## config.mk

```make
export PLATFORM = ihp-sg13g2
export DESIGN_NAME = pipeline_hazard_ctrl
export DESIGN_NICKNAME = d
export VERILOG_FILES = /design/src/rtl/pipeline_pkg.sv /design/src/rtl/hazard_decode.sv /design/src/rtl/pipeline_hazard_ctrl.sv
export SDC_FILE = /design/constraint.sdc
export NUM_CORES = 1
export LEC_CHECK = 0
export BUFFER_PORTS_ARGS = -buffer_cell sg13g2_buf_2
export CORE_ASPECT_RATIO = 1.1
export CORE_MARGIN = 20
export CORE_UTILIZATION = 36
export CTS_CLUSTER_SIZE = 5
export DETAILED_ROUTE_END_ITERATION = 16
export HOLD_SLACK_MARGIN = 0.12
export PLACE_DENSITY = 0.58
export SLEW_MARGIN = 20
export SYNTH_ARGS = -nofsm -noshare
export SYNTH_HDL_FRONTEND = slang
export SYNTH_SLANG_ARGS = --single-unit
```

## constraint.sdc

```tcl
create_clock -name clk -period 1.6 [get_ports clk]
set_input_delay 0 -clock clk [delete_from_list [all_inputs] [get_ports clk]]
set_output_delay 0 -clock clk [all_outputs]
set_load 0.05 [all_outputs]
```

## src/rtl/pipeline_pkg.sv

```systemverilog
// Shared LEGv8 pipeline control definitions.
// Opcode constants, controller states and the zero-register index.
package pipeline_pkg;

  localparam logic [10:0] OP_LDUR = 11'b111_1100_0010;
  localparam logic [10:0] OP_STUR = 11'b111_1100_0000;
  localparam logic [7:0]  OP_CBZ  = 8'b1011_0100;

  localparam int ZR_IDX = 31;

  typedef enum logic [1:0] {
    BOOT,
    RUN,
    STALL,
    FREEZE
  } ctrl_state_t;

endpackage

```

## src/rtl/hazard_decode.sv

```systemverilog
// Decodes the IF/ID instruction and flags a load-use hazard
// against the instruction shadowed in ID/EX.
module hazard_decode #(
  parameter int ZR_IDX = pipeline_pkg::ZR_IDX
) (
  input  logic [31:0] id_instr,
  input  logic [4:0]  ex_rd,
  input  logic        ex_memread,
  input  logic        ex_valid,
  input  logic        id_valid,
  output logic        hz,
  output logic        dec_memread,
  output logic [4:0]  dec_rd
);
  import pipeline_pkg::*;

  logic       w_is_ldur;
  logic       w_is_stur;
  logic       w_is_cbz;
  logic       w_use_rn;
  logic       w_use_rm;
  logic       w_use_rt;
  logic       w_hit;
  logic [4:0] w_rn;
  logic [4:0] w_rm;
  logic [4:0] w_rt;

  assign w_is_ldur = (id_instr[31:21] == OP_LDUR);
  assign w_is_stur = (id_instr[31:21] == OP_STUR);
  assign w_is_cbz  = (id_instr[31:24] == OP_CBZ);
  assign w_rn      = id_instr[9:5];
  assign w_rm      = id_instr[20:16];
  assign w_rt      = id_instr[4:0];

  always_comb begin
    w_use_rn = 1'b1;
    w_use_rm = 1'b0;
    w_use_rt = 1'b0;
    unique case (1'b1)
      w_is_ldur: begin
        w_use_rn = 1'b1;
      end
      w_is_stur: begin
        w_use_rn = 1'b1;
        w_use_rt = 1'b1;
      end
      w_is_cbz: begin
        w_use_rn = 1'b0;
        w_use_rt = 1'b1;
      end
      default: begin
        w_use_rn = 1'b1;
        w_use_rm = 1'b1;
      end
    endcase
  end

  assign w_hit = (w_use_rn && (w_rn == ex_rd))
              || (w_use_rm && (w_rm == ex_rd))
              || (w_use_rt && (w_rt == ex_rd));

  // XZR reads as zero, so a load into it never feeds anyone
  assign hz = id_valid && ex_valid && ex_memread
           && (ex_rd != 5'(ZR_IDX)) && w_hit;

  assign dec_memread = w_is_ldur;
  assign dec_rd      = id_instr[4:0];

endmodule

```

## src/rtl/pipeline_hazard_ctrl.sv

```systemverilog
// 5-stage LEGv8 pipeline sequencer: advance, load-use stall,
// branch flush and external freeze, with saturating event counters.
module pipeline_hazard_ctrl #(
  parameter int CNT_W  = 16,
  parameter int ZR_IDX = pipeline_pkg::ZR_IDX
) (
  input  logic             clk,
  input  logic             reset,
  input  logic [31:0]      id_instr,
  input  logic             mem_pcsrc,
  input  logic             ext_stall,
  output logic             pc_write,
  output logic             if_id_write,
  output logic             id_ex_bubble,
  output logic             if_id_flush,
  output logic             id_ex_flush,
  output logic             ex_mem_flush,
  output logic [CNT_W-1:0] stall_count,
  output logic [CNT_W-1:0] flush_count
);
  import pipeline_pkg::*;

  ctrl_state_t      r_state;
  ctrl_state_t      w_nxt;
  logic             r_id_valid;
  logic             r_ex_valid;
  logic             r_ex_memread;
  logic [4:0]       r_ex_rd;
  logic [CNT_W-1:0] r_stall_cnt;
  logic [CNT_W-1:0] r_flush_cnt;

  logic             w_hz;
  logic             w_dec_memread;
  logic [4:0]       w_dec_rd;
  logic             w_adv;
  logic             w_flush;
  logic             w_stall;
  logic             w_fl;

  hazard_decode #(
    .ZR_IDX(ZR_IDX)
  ) u_dec (
    .id_instr   (id_instr),
    .ex_rd      (r_ex_rd),
    .ex_memread (r_ex_memread),
    .ex_valid   (r_ex_valid),
    .id_valid   (r_id_valid),
    .hz         (w_hz),
    .dec_memread(w_dec_memread),
    .dec_rd     (w_dec_rd)
  );

  always_comb begin
    w_nxt        = r_state;
    pc_write     = 1'b1;
    if_id_write  = 1'b1;
    id_ex_bubble = 1'b0;
    w_fl         = 1'b0;
    w_adv        = 1'b0;
    w_flush      = 1'b0;
    w_stall      = 1'b0;
    if (r_state == BOOT) begin
      pc_write    = 1'b0;
      if_id_write = 1'b0;
      w_fl        = 1'b1;
      w_nxt       = RUN;
    end else if (ext_stall) begin
      // a pending branch stays parked upstream until the freeze ends
      pc_write    = 1'b0;
      if_id_write = 1'b0;
      w_nxt       = FREEZE;
    end else if (mem_pcsrc) begin
      w_fl    = 1'b1;
      w_flush = 1'b1;
      w_nxt   = RUN;
    end else if (w_hz) begin
      pc_write     = 1'b0;
      if_id_write  = 1'b0;
      id_ex_bubble = 1'b1;
      w_stall      = 1'b1;
      w_nxt        = STALL;
    end else begin
      w_adv = 1'b1;
      w_nxt = RUN;
    end
  end

  assign if_id_flush  = w_fl;
  assign id_ex_flush  = w_fl;
  assign ex_mem_flush = w_fl;
  assign stall_count  = r_stall_cnt;
  assign flush_count  = r_flush_cnt;

  always_ff @(posedge clk or posedge reset) begin
    if (reset) begin
      r_state      <= BOOT;
      r_id_valid   <= 1'b0;
      r_ex_valid   <= 1'b0;
      r_ex_memread <= 1'b0;
      r_ex_rd      <= 5'd0;
      r_stall_cnt  <= '0;
      r_flush_cnt  <= '0;
    end else begin
      r_state <= w_nxt;
      if (w_flush) begin
        r_id_valid <= 1'b0;
        r_ex_valid <= 1'b0;
        if (r_flush_cnt != '1)
          r_flush_cnt <= r_flush_cnt + 1'b1;
      end
      if (w_stall) begin
        r_ex_valid <= 1'b0;
        if (r_stall_cnt != '1)
          r_stall_cnt <= r_stall_cnt + 1'b1;
      end
      if (w_adv) begin
        r_ex_valid   <= r_id_valid;
        r_ex_memread <= w_dec_memread;
        r_ex_rd      <= w_dec_rd;
        r_id_valid   <= 1'b1;
      end
    end
  end

endmodule

```

Word level (Yosys, flattened, before mapping)
Index checks and enable logic that the tools add are counted.
- register bits: 42
- word-level logic and storage cells: 60
- output and inout port bits: 38
- input bits: 36
- equality and inequality tests: 9
- $add $sub $neg: 2
- multiplexer cells: 26
- reductions and logical operators: 16
- operators by type and width (cell ; count):
    16-bit by 1-bit adder with 16-bit output, second input constant ; 2
    16-bit != test, second input constant ; 2
    11-bit equality test, second input constant ; 2
    1-bit 2-to-1 mux ; 22
    5-bit equality test ; 3
    8-bit equality test, second input constant ; 1
    2-bit 2-to-1 mux ; 4
    1-bit logical AND ; 7
    5-bit != test, second input constant ; 1
    2-bit AND reduction ; 2
    3-bit nonzero test ; 1
    3-bit OR reduction ; 1
    2-bit logical NOT ; 1
    1-bit logical OR ; 2
    2-bit nonzero test ; 1
    2-bit OR reduction ; 1

Depth between registers and ports, before layout
Gate-level depths: netlist (run 1).
- depth after elaboration: 13
- mapped depth: 8
- gate-level depth less buffers: 6

By module
Synthesis (run 1) repeated with hierarchy kept, for this count alone.
- cell total of the unflattened synthesis: 229
- area total of the unflattened synthesis: 4066.1 um2
- modules (own cells, without submodules) (module ; times used ; area an instance (um2) ; cells an instance ; seq. area each (um2)):
    pipeline_hazard_ctrl ; 1 ; 3568.9 ; 186 ; 2057.5
    hazard_decode ; 1 ; 497.1 ; 43 ; 0.0

Least setup slack after synthesis (run 1)
OpenSTA, ideal clock, no wires.
- path type: flip-flop to flip-flop
- start: reg r_stall_cnt[1] (netlist: stall_count[1])
- end: reg r_stall_cnt[14] (netlist: stall_count[14])
- clock period less this slack: 1.492 ns
- path slack: 0.108 ns
- buffers on the path: 0
- arrival: 1.368 ns
- stages on the path, launching flop included: 6
- data required time: 1.476 ns
- setup time: 0.124 ns
- path through: dfrbpq_1 and4_1 and4_2 nand4_1 nor4_1 mux2_1
- longest elaborated chain between the ends: 2
- elaborated cells between the ends (all ways): 3
- ends and longest elaborated chain (item ; RTL line ; text):
    from (decl) ; pipeline_hazard_ctrl.sv:29 ; logic [CNT_W-1:0] r_stall_cnt;
    from (signal assigned) ; pipeline_hazard_ctrl.sv:114 ; r_stall_cnt <= r_stall_cnt + 1'b1;
    parallel branches: the longest is 2 deep, another holds 16-bit by 1-bit adder with 16-bit output ; - ;
Parallel ways; which one is timed is not known.
A chain may end at the register's enable or synchronous reset.

Final worst setup path (run 1)
- start: reg r_ex_rd[3]
- end: reg r_stall_cnt[2] (netlist: stall_count[2])
- longest elaborated chain between the ends: 10
- elaborated cells between the ends (all ways): 16
- ends and longest elaborated chain (item ; RTL line ; text):
    from (decl) ; pipeline_hazard_ctrl.sv:28 ; logic [4:0] r_ex_rd;
    from (signal assigned) ; pipeline_hazard_ctrl.sv:119 ; r_ex_rd <= w_dec_rd;
    5-bit equality test, on equally long branches ; hazard_decode.sv:58, hazard_decode.sv:59 ;
    1-bit logical AND, on equally long branches ; hazard_decode.sv:58, hazard_decode.sv:59 ;
    1-bit logical OR ; hazard_decode.sv:59 ; || (w_use_rm && (w_rm == ex_rd))
    1-bit logical OR ; hazard_decode.sv:60 ; || (w_use_rt && (w_rt == ex_rd));
    1-bit logical AND * ; hazard_decode.sv:64 ; && (ex_rd != 5'(ZR_IDX)) && w_hit;
    1-bit 2-to-1 mux * ; pipeline_hazard_ctrl.sv:76 ; end else if (w_hz) begin
    1-bit 2-to-1 mux * ; pipeline_hazard_ctrl.sv:72 ; end else if (mem_pcsrc) begin
    1-bit 2-to-1 mux * ; pipeline_hazard_ctrl.sv:67 ; end else if (ext_stall) begin
    1-bit 2-to-1 mux * ; pipeline_hazard_ctrl.sv:62 ; if (r_state == BOOT) begin
    2-bit AND reduction (no line) * ; - ;
Mark *: on every way between the ends. The rest lies on a longest branch, timed or not.

==> flow_metrics.tcl, run 1 <==
set metrics [dict create \
    status "finished, final reports clean" \
    p_seq_share_pct 65.7 \
    dpl_cell_area_um2 4663 \
    drive_above_1_share_pct 29.48 \
    antenna_found_initial 0 \
    arrival_ns 1.64 \
    drt_iter0_drc 77 \
    multi_input_area_um2 1862 \
    wl_per_cell_um 24.15 \
    die_area_um2 21200 \
    synth_seq_cells 42 \
    area_growth_pct 28.35 \
    hold_viol_final 0 \
    gr-total-overflow 0 \
    clk_pin_slew_ns 0.05 \
    yosys_warnings 1 \
    pin_count 74 \
    p_per_area_nw_per_um2 471.0 \
    synth_compound_area_share_pct 3.436 \
    cp-end-kind "register" \
    yosysSeqAreaShare_pct 51.27 \
    yosysUniqueCellTypes 32 \
    hpwlAfterDp_mm 6.139 \
    timing.hold.ws_ns 0.2961 \
    report.final.slew_viol_count 0 \
    finalPower_w 0.002426 \
    max_slew.worst_pin.slew_ns 0.2800 \
    rsz0062_at_grt "yes" \
    cp.required_ns 1.70 \
    synth_comb_area_leader "simple AND/OR/NAND/NOR gates" \
    final_area_um2 5151 \
    track_usage_pct 5.317 \
    relSlewSlack_pct 88.83 \
    setup_viol_count_final 0 \
    ant_nets 0 \
    p_sw_share_pct 21.74 \
    synth_area_um2 4013 \
    grt_pass1_vias 1971 \
    drc_errors 0 \
    path_max_fanout 6 \
    reg2reg_from "r_ex_rd[3]$_DFFE_PP0P_" \
    worst_setup_path_start_kind "register" \
    p_sw_w 0.0005275 \
    hold_path.startpoint "stall_count[10]$_DFFE_PP0P_" \
    grt_pass1_wl_mm 12.34 \
    layout.area.seq_um2 2068 \
    fp-row-count 28 \
    fin_setup_tns_ns 0 \
    synth.avg_cell_area_um2 18.16 \
    pwr-share-clk_pct 18.9 \
    yosys-mux-area-fraction_pct 4.973 \
    period_share_pct 96.18 \
    io_buffers 67 \
    startpoint "r_ex_rd[3]$_DFFE_PP0P_" \
    cts_root_buf "buf_4" \
    p_int_w 0.001898 \
    coreArea_um2 10620 \
    routabilityCongestion 0.5146 \
    n_fill_cell 629 \
    power.leakage_nw 368.8 \
    cap_viol_max_count 0 \
    postSynthCellCount 221 \
    synth_xor_area_share_pct 14.10 \
    clock-sinks 42 \
    drt-total-wl_mm 7.945 \
    cts_max_path_buffers 2 \
    p_comb_share_pct 15.4 \
    period_needed_ns 1.539 \
    crit_type "register to register" \
    insertion_delay_ns 0.23 \
    syn-num-nets 257 \
    die_x_um 140.7 \
    final_nets 361 \
    initial_core_util_pct 37.80 \
    reg2reg_setup_slack_ns 0.06 \
    htree_levels 3 \
    cts_buffers 9 \
    nWellTaps 0 \
    hold_path_class "register to register" \
    die_height_um 150.7 \
    cts_tree "built" \
    grt_max_degree 9 \
    fmaxAchievable_mhz 649.8 \
    drv_fanout 0 \
    vias 1821 \
    firstDrtPassIters 4 \
    ir_worst_vdd_mv 6.389 \
    fin_skew_ns 0.004614 \
    vias_per_cell 5.535 \
    synthSimpleGateAreaFrac_pct 23.06 \
    antenna_cells 0 \
]
## repair_timing
item	4_1_cts	5_1_grt
resized for setup	6	8
pin swaps	3	3
endpoints found under the setup margin	3	12
hold endpoints to repair	18	0
hold buffers	11	0
setup buffers	2	6
## power by group through the flow
stage | clock network [W] | registers, W | logic [W]
floorplan | 0 | 0.00170 | 0.000127
global placement | 0 | 0.00161 | 0.000344
detailed placement | 0 | 0.00161 | 0.000345
CTS | 0.000481 | 0.00160 | 0.000364
global route | 0.000517 | 0.00160 | 0.000402
finish | 0.000458 | 0.00159 | 0.000374
## state kept, by name, indices dropped and copies added, names as in the netlist
| register | count |
|---|---|
| r_state | 2 |
| r_ex_valid | 1 |
| stall_count | 16 |
| r_id_valid | 1 |
| flush_count | 16 |
| r_ex_memread | 1 |
| r_ex_rd | 5 |
## per-stage QoR
| step | setup slack (ns) | utilization, % | instances |
|---|---|---|---|
| 3_5_place_dp | 0.1118 | 43.92 | 295 |
| 6_report | 0.06114 | 48.51 | 329 |
| 3_3_place_gp | 0.1390 | 43.92 | 295 |
| 4_1_cts | 0.01070 | 47.47 | 323 |
| 5_1_grt | -0.02012 | 48.51 | 329 |
| 2_1_floorplan | 0.1085 | - | 221 |
## layout make-up
type | count | area share [%]
timing repair buffer | 98 | 19.06
clock inverter | 6 | 0.6340
multi-input combinational | 160 | 36.14
sequential | 42 | 40.16
clock buffer | 9 | 2.536
inverter | 14 | 1.479
## routing by layer
layer / track usage (%) / vias to the layer above / wire length [um]
Metal1: - / 1003 / -
Metal2: 13.33 / 812 / 4314
Metal3: 8.581 / 6 / 3594
Metal4: 0 / 0 / 36
Metal5: 0 / - / 0
## worst max-delay path, stage by stage (launching register included)
cell and delay, ns:
dfrbpq_2 0.22, xnor2_1 0.10, nand4_1 0.17, nor4_1 0.18
a221oi_1 0.13, buf_2 0.11, buf_1 0.16, nor4_1 0.21
xor2_1 0.15
## placed cells by master (no fill, tap or decap), drive strengths merged
cell / instances
nand2b: 6
mux2: 11
and4: 4
inv: 20
nand3: 14
and3: 1
nor3: 4
xnor2: 26
nor2: 16
xor2: 13
buf: 96
a221oi: 1
dfrbpq: 42
a21oi: 3
or3: 3
nor4: 12
a21o: 2
o21ai: 7
nand4: 10
dlygate4sd3: 11
nand3b: 1
nand2: 18
nor2b: 3
and2: 1
or2: 4
## cells by family after synthesis
| logic type | after synthesis |
|---|---|
| DFF | 42 |
| muxes | 11 |
| xor gates and xnor gates | 39 |
| AOI/OAI and AO/OA | 13 |
| buffers and inverters | 19 |
| and+or+nand+nor | 97 |
## cell usage after synthesis
| master | number | area, um^2 |
|---|---|---|
| a21o_1 | 1 | 12.70 |
| a21o_2 | 1 | 14.52 |
| a21oi_1 | 2 | 18.14 |
| a21oi_2 | 1 | 14.52 |
| a221oi_1 | 1 | 14.52 |
| and2_1 | 1 | 9.072 |
| and3_1 | 1 | 12.70 |
| and4_1 | 3 | 43.55 |
| and4_2 | 1 | 16.33 |
| buf_1 | 3 | 21.77 |
| buf_4 | 2 | 29.03 |
| dfrbpq_1 | 42 | 2058 |
| inv_1 | 14 | 76.20 |
| mux2_1 | 11 | 199.6 |
| nand2_1 | 17 | 123.4 |
| nand2_2 | 1 | 10.89 |
| nand2b_1 | 6 | 54.43 |
| nand3_1 | 14 | 127.0 |
| nand3b_1 | 1 | 12.70 |
| nand4_1 | 10 | 108.9 |
| nor2_1 | 15 | 108.9 |
| nor2_2 | 1 | 10.89 |
| nor2b_1 | 3 | 27.22 |
| nor3_1 | 3 | 27.22 |
| nor3_2 | 1 | 16.33 |
| nor4_1 | 11 | 119.8 |
| nor4_2 | 1 | 21.77 |
| o21ai_1 | 7 | 63.50 |
| or2_1 | 4 | 36.29 |
| or3_1 | 3 | 38.10 |
| xnor2_1 | 26 | 377.4 |
| xor2_1 | 13 | 188.7 |
## worst paths after layout
| path | end | cells past startpoint |
|---|---|---|
| max | stall_count[2]$_DFFE_PP0P_ | 8 |
| min | stall_count[10]$_DFFE_PP0P_ | 1 |
| max reg2reg | stall_count[2]$_DFFE_PP0P_ | 8 |
| min reg2reg | stall_count[10]$_DFFE_PP0P_ | 1 |
| max in group asynchronous | flush_count[13]$_DFFE_PP0P_ | 5 |
| min in group asynchronous | flush_count[10]$_DFFE_PP0P_ | 3 |
Note: power is estimated with default switching activity, not from simulation.
==> run 2, diff against run 1 <==
--- a/config.mk
+++ b/config.mk
@@ -5,7 +5,7 @@
 export SDC_FILE = /design/constraint.sdc
 export NUM_CORES = 1
 export LEC_CHECK = 0
-export BUFFER_PORTS_ARGS = -buffer_cell sg13g2_buf_2
+export BUFFER_PORTS_ARGS = -buffer_cell sg13g2_buf_4
 export CORE_ASPECT_RATIO = 1.1
 export CORE_MARGIN = 20
 export CORE_UTILIZATION = 36
==> constraint.sdc (replaced) <==
create_clock -name clk -period 1.49 [get_ports clk]
set_input_delay 0 -clock clk [delete_from_list [all_inputs] [get_ports clk]]
set_output_delay 0 -clock clk [all_outputs]
set_load 0.05 [all_outputs]
==> run 2 against run 1 <==
  * The flow now finishes with violations (negative setup slack)
  * Worst setup slack worse by 0.065 ns
  * Core utilization increased by 5.2 points
  * First-iteration DRC count rose by 55%
  * Via count rose by 1.2%
  * Largest power group unchanged
  * Wire length rose by 5.8%
  * Combinational power up 31%
  * Final area increased by 11%
  * Maximum frequency up 3.0%
  * Global-route usage up 0.30 points
==> flow_metrics.tcl, run 2 (synthesis results as in run 1) <==
set metrics [dict create \
    drt-total-wl_mm 8.403 \
    htree_levels 3 \
    max_stage_delay_ns 0.22 \
    pin_count 74 \
    grt_pass1_wl_mm 12.87 \
    fmaxAchievable_mhz 669.5 \
    drt_iter0_drc 119 \
    cts_max_path_buffers 2 \
    power.leakage_nw 345.9 \
    whs_path_depth 5 \
    crit_buf_inv 3 \
    fp-row-count 28 \
    dpl_cell_area_um2 5127 \
    wl_metal3_mm 3.631 \
    final_nets 371 \
    cp.depth 9 \
    hold_path.startpoint "mem_pcsrc" \
    area_growth_pct 42.04 \
    timing.hold.ws_ns 0.1304 \
    ir_worst_vdd_mv 3.931 \
    reg2reg_setup_slack_ns -0.004 \
    r2r_end "stall_count[12]$_DFFE_PP0P_" \
    drc_errors 0 \
    setup_ws_ns -0.003569 \
    firstDrtPassIters 4 \
    die_x_um 140.7 \
    whs_endpoint "flush_count[0]$_DFFE_PP0P_" \
    path_max_fanout 6 \
    drt-metal2-wl_mm 4.702 \
    cts_tree "built" \
    vias 1842 \
    fin_skew_ns 0.005163 \
    r2r_cells 9 \
    setup_viol_count_final 1 \
    cap_viol_max_count 0 \
    relSlewSlack_pct 89.98 \
    crit_family "buffers and inverters" \
    hold_path_class "primary input to register" \
    reg2reg_from "r_ex_rd[0]$_DFFE_PP0P_" \
    gr-total-overflow 0 \
    rsz0062_at_grt "yes" \
    wl_per_cell_um 24.71 \
    nWellTaps 0 \
    crit_chain "and4_1 -> a21o_2 -> nor4_2 -> a221oi_1 -> buf_8 -> buf_2 -> buf_4 -> or2_1 -> mux2_1" \
    grt_pass1_vias 1923 \
    antenna_found_initial 0 \
    arrival_ns 1.61 \
    layout_commonest_cell "buf_4" \
    io_buffers 67 \
    routed-wl-metal4_um 69 \
    die_area_um2 21200 \
    die_height_um 150.7 \
    hold_viol_final 0 \
    period_share_pct 100.2 \
    worst_setup_path_start_kind "register" \
    cts_buffers 9 \
    max_slew.worst_pin.slew_ns 0.2513 \
    utilization_pct 53.69 \
    clk_pin_slew_ns 0.05 \
    cp_slowest_cell "dfrbpq_2" \
    ant_nets 0 \
    report.final.slew_viol_count 0 \
    vias_per_cell 5.418 \
    track_usage_pct 5.613 \
    clock-sinks 42 \
    initial_core_util_pct 37.80 \
    coreArea_um2 10620 \
    cp.required_ns 1.61 \
    drv_fanout 0 \
    cts_root_buf "buf_4" \
    routabilityCongestion 0.5218 \
    violations "negative setup slack" \
    hpwlAfterDp_mm 6.411 \
    crit_type "register to register" \
    period_needed_ns 1.494 \
    grt_max_degree 9 \
    cp-end-kind "register" \
    p_per_area_nw_per_um2 472.0 \
    drive_above_1_share_pct 32.35 \
    status "complete, but fails checks" \
    mostFrequentLayoutCells "buf_4, dfrbpq_1, xnor2_1, buf_1, inv_1" \
    final_area_um2 5701 \
    insertion_delay_ns 0.23 \
    antenna_cells 0 \
]
[run 2: cell types whose count changed in the layout (fill, tap and decap cells not counted), sizes merged]
cell,previous run,this run
buf,96,108
dlygate4sd3,11,10
[run 2: tightest hold or removal path, cell delays in order]
cell and delay, ns:
buf_4 0.06, nor2b_1 0.07, nand2_1 0.06, a21oi_2 0.07
xor2_1 0.06
[run 2: what timing repair did]
item / CTS / global route
endpoints found under the hold margin: 13 / 0
pin swaps: 6 / 10
endpoints found under the setup margin: 3 / 19
hold buffers: 10 / 0
setup buffers: 3 / 4
gates resized for setup: 16 / 13
[run 2: worst max-delay path by stage]
| stage | slack, ns | from | end |
|---|---|---|---|
| 6_report | -0.004 | r_ex_rd[0]$_DFFE_PP0P_ | stall_count[12]$_DFFE_PP0P_ |
| 5_1_grt | -0.08 | r_ex_memread$_DFFE_PP0P_ | stall_count[1]$_DFFE_PP0P_ |
| 4_1_cts | -0.003 | r_ex_rd[0]$_DFFE_PP0P_ | pc_write |
| 3_5_place_dp | 0.03 | r_ex_rd[0]$_DFFE_PP0P_ | stall_count[12]$_DFFE_PP0P_ |
| 3_3_place_gp | 0.03 | r_ex_rd[0]$_DFFE_PP0P_ | stall_count[12]$_DFFE_PP0P_ |
| 2_1_floorplan | 0.007 | stall_count[2]$_DFFE_PP0P_ | stall_count[14]$_DFFE_PP0P_ |
[run 2: layout make-up]
class / count / area, um^2
repair buffers: 108 / 1459
flip-flops and latches: 42 / 2070
fillers: 600 / 4917
clock buffers: 10 / 137.9
multi-input cells: 160 / 1923
inverters: 14 / 78.02
clock inverters: 6 / 32.66
[run 2: metal layers]
metal / vias up / track usage, % / part of all wire [%]
Metal1: 1030 / - / -
Metal2: 799 / 15.43 / 56
Metal3: 13 / 8.063 / 43
Metal4: 0 / 0 / 0.82
Metal5: - / 0 / 0
[run 2: report_power, final]
group / total [W] / switching, W / internal (W)
combinational: 0.000491 / 0.000261 / 0.000230
clock: 0.000505 / 0.000263 / 0.000242
sequential: 0.00169 / 0.0000580 / 0.00164
[run 2: stage by stage]
step	TNS (ns)	power, W	worst slack (ns)	instances
after floorplan	0	0.001966	0.006598	221
after global placement	0	0.002166	0.02894	307
after detailed placement	0	0.002170	0.03331	307
after CTS	-0.006624	0.002709	-0.002748	336
after global routing	-0.6176	0.002800	-0.07827	340
final	-0.003569	0.002691	-0.003569	340
==> run 3, diff against run 2 <==
--- a/config.mk
+++ b/config.mk
@@ -5,6 +5,7 @@
 export SDC_FILE = /design/constraint.sdc
 export NUM_CORES = 1
 export LEC_CHECK = 0
+export ABC_AREA = 1
 export BUFFER_PORTS_ARGS = -buffer_cell sg13g2_buf_4
 export CORE_ASPECT_RATIO = 1.1
 export CORE_MARGIN = 20
@@ -16,4 +17,5 @@
 export SLEW_MARGIN = 20
 export SYNTH_ARGS = -nofsm -noshare
 export SYNTH_HDL_FRONTEND = slang
+export SYNTH_HIERARCHICAL = 1
 export SYNTH_SLANG_ARGS = --single-unit
==> run 3 against run 2 <==
  * The run still ends with negative setup slack unresolved
  * Combinational power increased by 95%
  * Core utilization grew 1.4 points
  * Clock skew shrank 0.0010 ns
  * Clock power rose by 2%
  * Worst setup slack worse by 0.026 ns
  * Die area is 4.4% higher
  * Non-clock buffer count is 28 higher
  * Largest cell class unchanged
  * Global-route usage down 0.35 points
  * Sequential share of layout area fell by 2.9 points
==> flow_metrics.tcl, run 3 <==
set metrics [dict create \
    synth_top_area_share_pct 48.30 \
    cap_viol_max_count 0 \
    initial_core_util_pct 37.66 \
    vias 2047 \
    synth.most_common_cell "nand2_1" \
    rsz0062_at_grt "yes" \
    r2r_cells 13 \
    synth.avg_cell_area_um2 16.02 \
    die_area_um2 22150 \
    yosysTopAreaCell "dfrbpq_1" \
    final_nets 437 \
    synthTopCellsByCount "nand2_1, dfrbpq_1, inv_1" \
    drv_fanout 0 \
    postSynthCellCount 266 \
    routabilityCongestion 0.5161 \
    p_seq_share_pct 55.5 \
    yosys-mux-area-fraction_pct 2.555 \
    whs_path_depth 1 \
    hold_path_class "register to register" \
    yosysUniqueCellTypes 29 \
    place_inst 354 \
    final_cells 406 \
    period_share_pct 102.0 \
    timing.hold.ws_ns 0.2985 \
    setup_viol_count_final 4 \
    period_needed_ns 1.519 \
    finalPower_w 0.003309 \
    max_slew.worst_pin.slew_ns 0.2818 \
    clock-sinks 42 \
    synth_xor_area_share_pct 12.95 \
    io_buffers 67 \
    cts_tree "built" \
    wl_metal3_mm 3.977 \
    r2r_end "stall_count[11]$_DFFE_PP0P_" \
    layout.area.seq_um2 2081 \
    reg2reg_setup_slack_ns -0.03 \
    yosys_warnings 4 \
    startpoint "r_ex_rd[3]$_DFFE_PP0P_" \
    p_sw_w 0.0008806 \
    track_usage_pct 5.263 \
    grt_max_degree 9 \
    antenna_cells 0 \
    drc_errors 0 \
    whs_endpoint "stall_count[8]$_DFFE_PP0P_" \
    synth_seq_cells 42 \
    relSlewSlack_pct 88.76 \
    grt_pass1_wl_mm 13.00 \
    ir_worst_vdd_mv 4.734 \
    cts_root_buf "buf_4" \
    antenna_found_initial 0 \
    cts_max_path_buffers 2 \
    synth_area_leaders "dfrbpq_1, nand2_1, xnor2_1, xor2_1, o21ai_1" \
    pre_cts_slack_ns -0.09648 \
    reg2reg_from "r_ex_rd[3]$_DFFE_PP0P_" \
    synth_comb_area_leader "simple AND/OR/NAND/NOR gates" \
    cp-end-kind "register" \
    pin_count 74 \
    fin_skew_ns 0.004158 \
    mostFrequentLayoutCells "buf_4, buf_1, nand2_1, inv_1, dfrbpq_1" \
    die_height_um 154.1 \
    drive_above_1_share_pct 37.68 \
    hold_viol_final 0 \
    die_x_um 143.7 \
    fp-row-count 29 \
    pwr-share-clk_pct 15.5 \
    violations "negative setup slack" \
    p_per_area_nw_per_um2 531.3 \
    drt-metal2-wl_mm 4.627 \
    drt-total-wl_mm 8.730 \
    n_fill_cell 640 \
    status "complete, but fails checks" \
    coreArea_um2 11310 \
    cp.required_ns 1.60 \
    arrival_ns 1.63 \
    area_growth_pct 46.17 \
    wl_per_cell_um 21.50 \
    p_sw_share_pct 26.61 \
    htree_levels 3 \
    clk_pin_slew_ns 0.05 \
    hold_path.startpoint "stall_count[8]$_DFFE_PP0P_" \
    drt_iter0_drc 88 \
    vias_per_cell 5.042 \
    synthSimpleGateAreaFrac_pct 23.59 \
    ant_nets 0 \
    synth_compound_area_share_pct 5.239 \
    yosysSeqAreaShare_pct 48.30 \
    routed-wl-metal4_um 125 \
    gr-total-overflow 0 \
    fmaxAchievable_mhz 658.1 \
    layout_commonest_cell "buf_4" \
    ys.flop_type "dfrbpq_1" \
    crit_type "register to register" \
    p_comb_share_pct 28.9 \
    fin_setup_tns_ns -0.07265 \
    worst_setup_path_start_kind "register" \
    cts_buffers 9 \
    hpwlAfterDp_mm 6.526 \
    syn-num-nets 302 \
    setup_ws_ns -0.02941 \
    insertion_delay_ns 0.23 \
    path_max_fanout 6 \
    firstDrtPassIters 4 \
    grt_pass1_vias 2126 \
    multi_input_area_um2 2018 \
    synth_area_um2 4260 \
    power.leakage_nw 361.8 \
    report.final.slew_viol_count 0 \
    nWellTaps 0 \
    p_int_w 0.002428 \
]
## run 3: cell types whose count changed in the layout (fill, tap and decap cells not counted), sizes merged, moves of 4 or more
cell / delta
o21ai: +11
inv: +18
nor2: -8
nand4: -4
nor4: -9
nand2: +36
mux2: -5
or2: -4
nor3: +14
nand2b: -4
buf: +27
## run 3: critical path, stage by stage (launching register included)
cell and delay (ns):
dfrbpq_2 0.21, buf_1 0.09, xor2_1 0.12, nor4_2 0.15, nand2_1 0.09, a21oi_2 0.09
nor3_2 0.06, nor2_2 0.08, nand2_2 0.09, buf_2 0.10, inv_4 0.05, buf_1 0.08
nand3_1 0.10, xnor2_1 0.11
## run 3: logic make-up (layout without fill, tap and decap cells)
group,Yosys count,count (layout)
compound gates,24,24
simple gates,112,112
xor+xnor,38,38
mux,6,6
flops,42,42
buf+inv,44,184
## run 3: through the flow
| stage | area (um^2) | utilization [%] |
|---|---|---|
| finish | 6227 | 55.04 |
| global route | 6227 | 55.04 |
| CTS | 5790 | 51.18 |
| detailed placement | 5391 | 47.65 |
| global placement | 5391 | 47.65 |
| floorplan | 4284 | - |
## run 3: repair_timing
action / in CTS / in global routing
setup endpoints to repair: 15 / 34
hold buffers: 11 / 0
setup buffers: 1 / 25
pin swaps: 6 / 18
gates resized for setup: 10 / 47
hold endpoints to repair: 12 / 0
## run 3: area by class of cell
type	instances	area share [%]
flip-flops and latches	42	33.42
multi-input cells	180	32.40
repair buffers	136	28.21
inverters	32	3.234
clock buffers	10	2.214
clock inverters	6	0.5245
## run 3: worst max-delay path by stage
stage,to,slack [ns],depth (start not counted)
floorplan,flush_count[5]$_DFFE_PP0P_,-0.009,11
global placement,stall_count[14]$_DFFE_PP0P_,-0.02,14
detailed placement,stall_count[14]$_DFFE_PP0P_,-0.1,14
CTS,flush_count[2]$_DFFE_PP0P_,0.0007,11
global route,flush_count[9]$_DFFE_PP0P_,-0.19,14
finish,stall_count[11]$_DFFE_PP0P_,-0.03,13
## run 3: metal layers
| layer | vias to the layer above | share of wire (%) | track usage (%) |
|---|---|---|---|
| Metal4 | 0 | 1.4 | 0 |
| Metal2 | 871 | 53 | 12.47 |
| Metal5 | - | 0 | 0 |
| Metal1 | 1161 | - | - |
| Metal3 | 15 | 46 | 8.899 |
## run 3: power by group through the flow
stage / clock network [W] / logic [W] / registers, W
after floorplan: 0 / 0.000303 / 0.00207
after global placement: 0 / 0.000813 / 0.00187
after detailed placement: 0 / 0.000819 / 0.00188
after CTS: 0.000533 / 0.000850 / 0.00186
after global routing: 0.000583 / 0.00103 / 0.00185
final: 0.000514 / 0.000957 / 0.00184
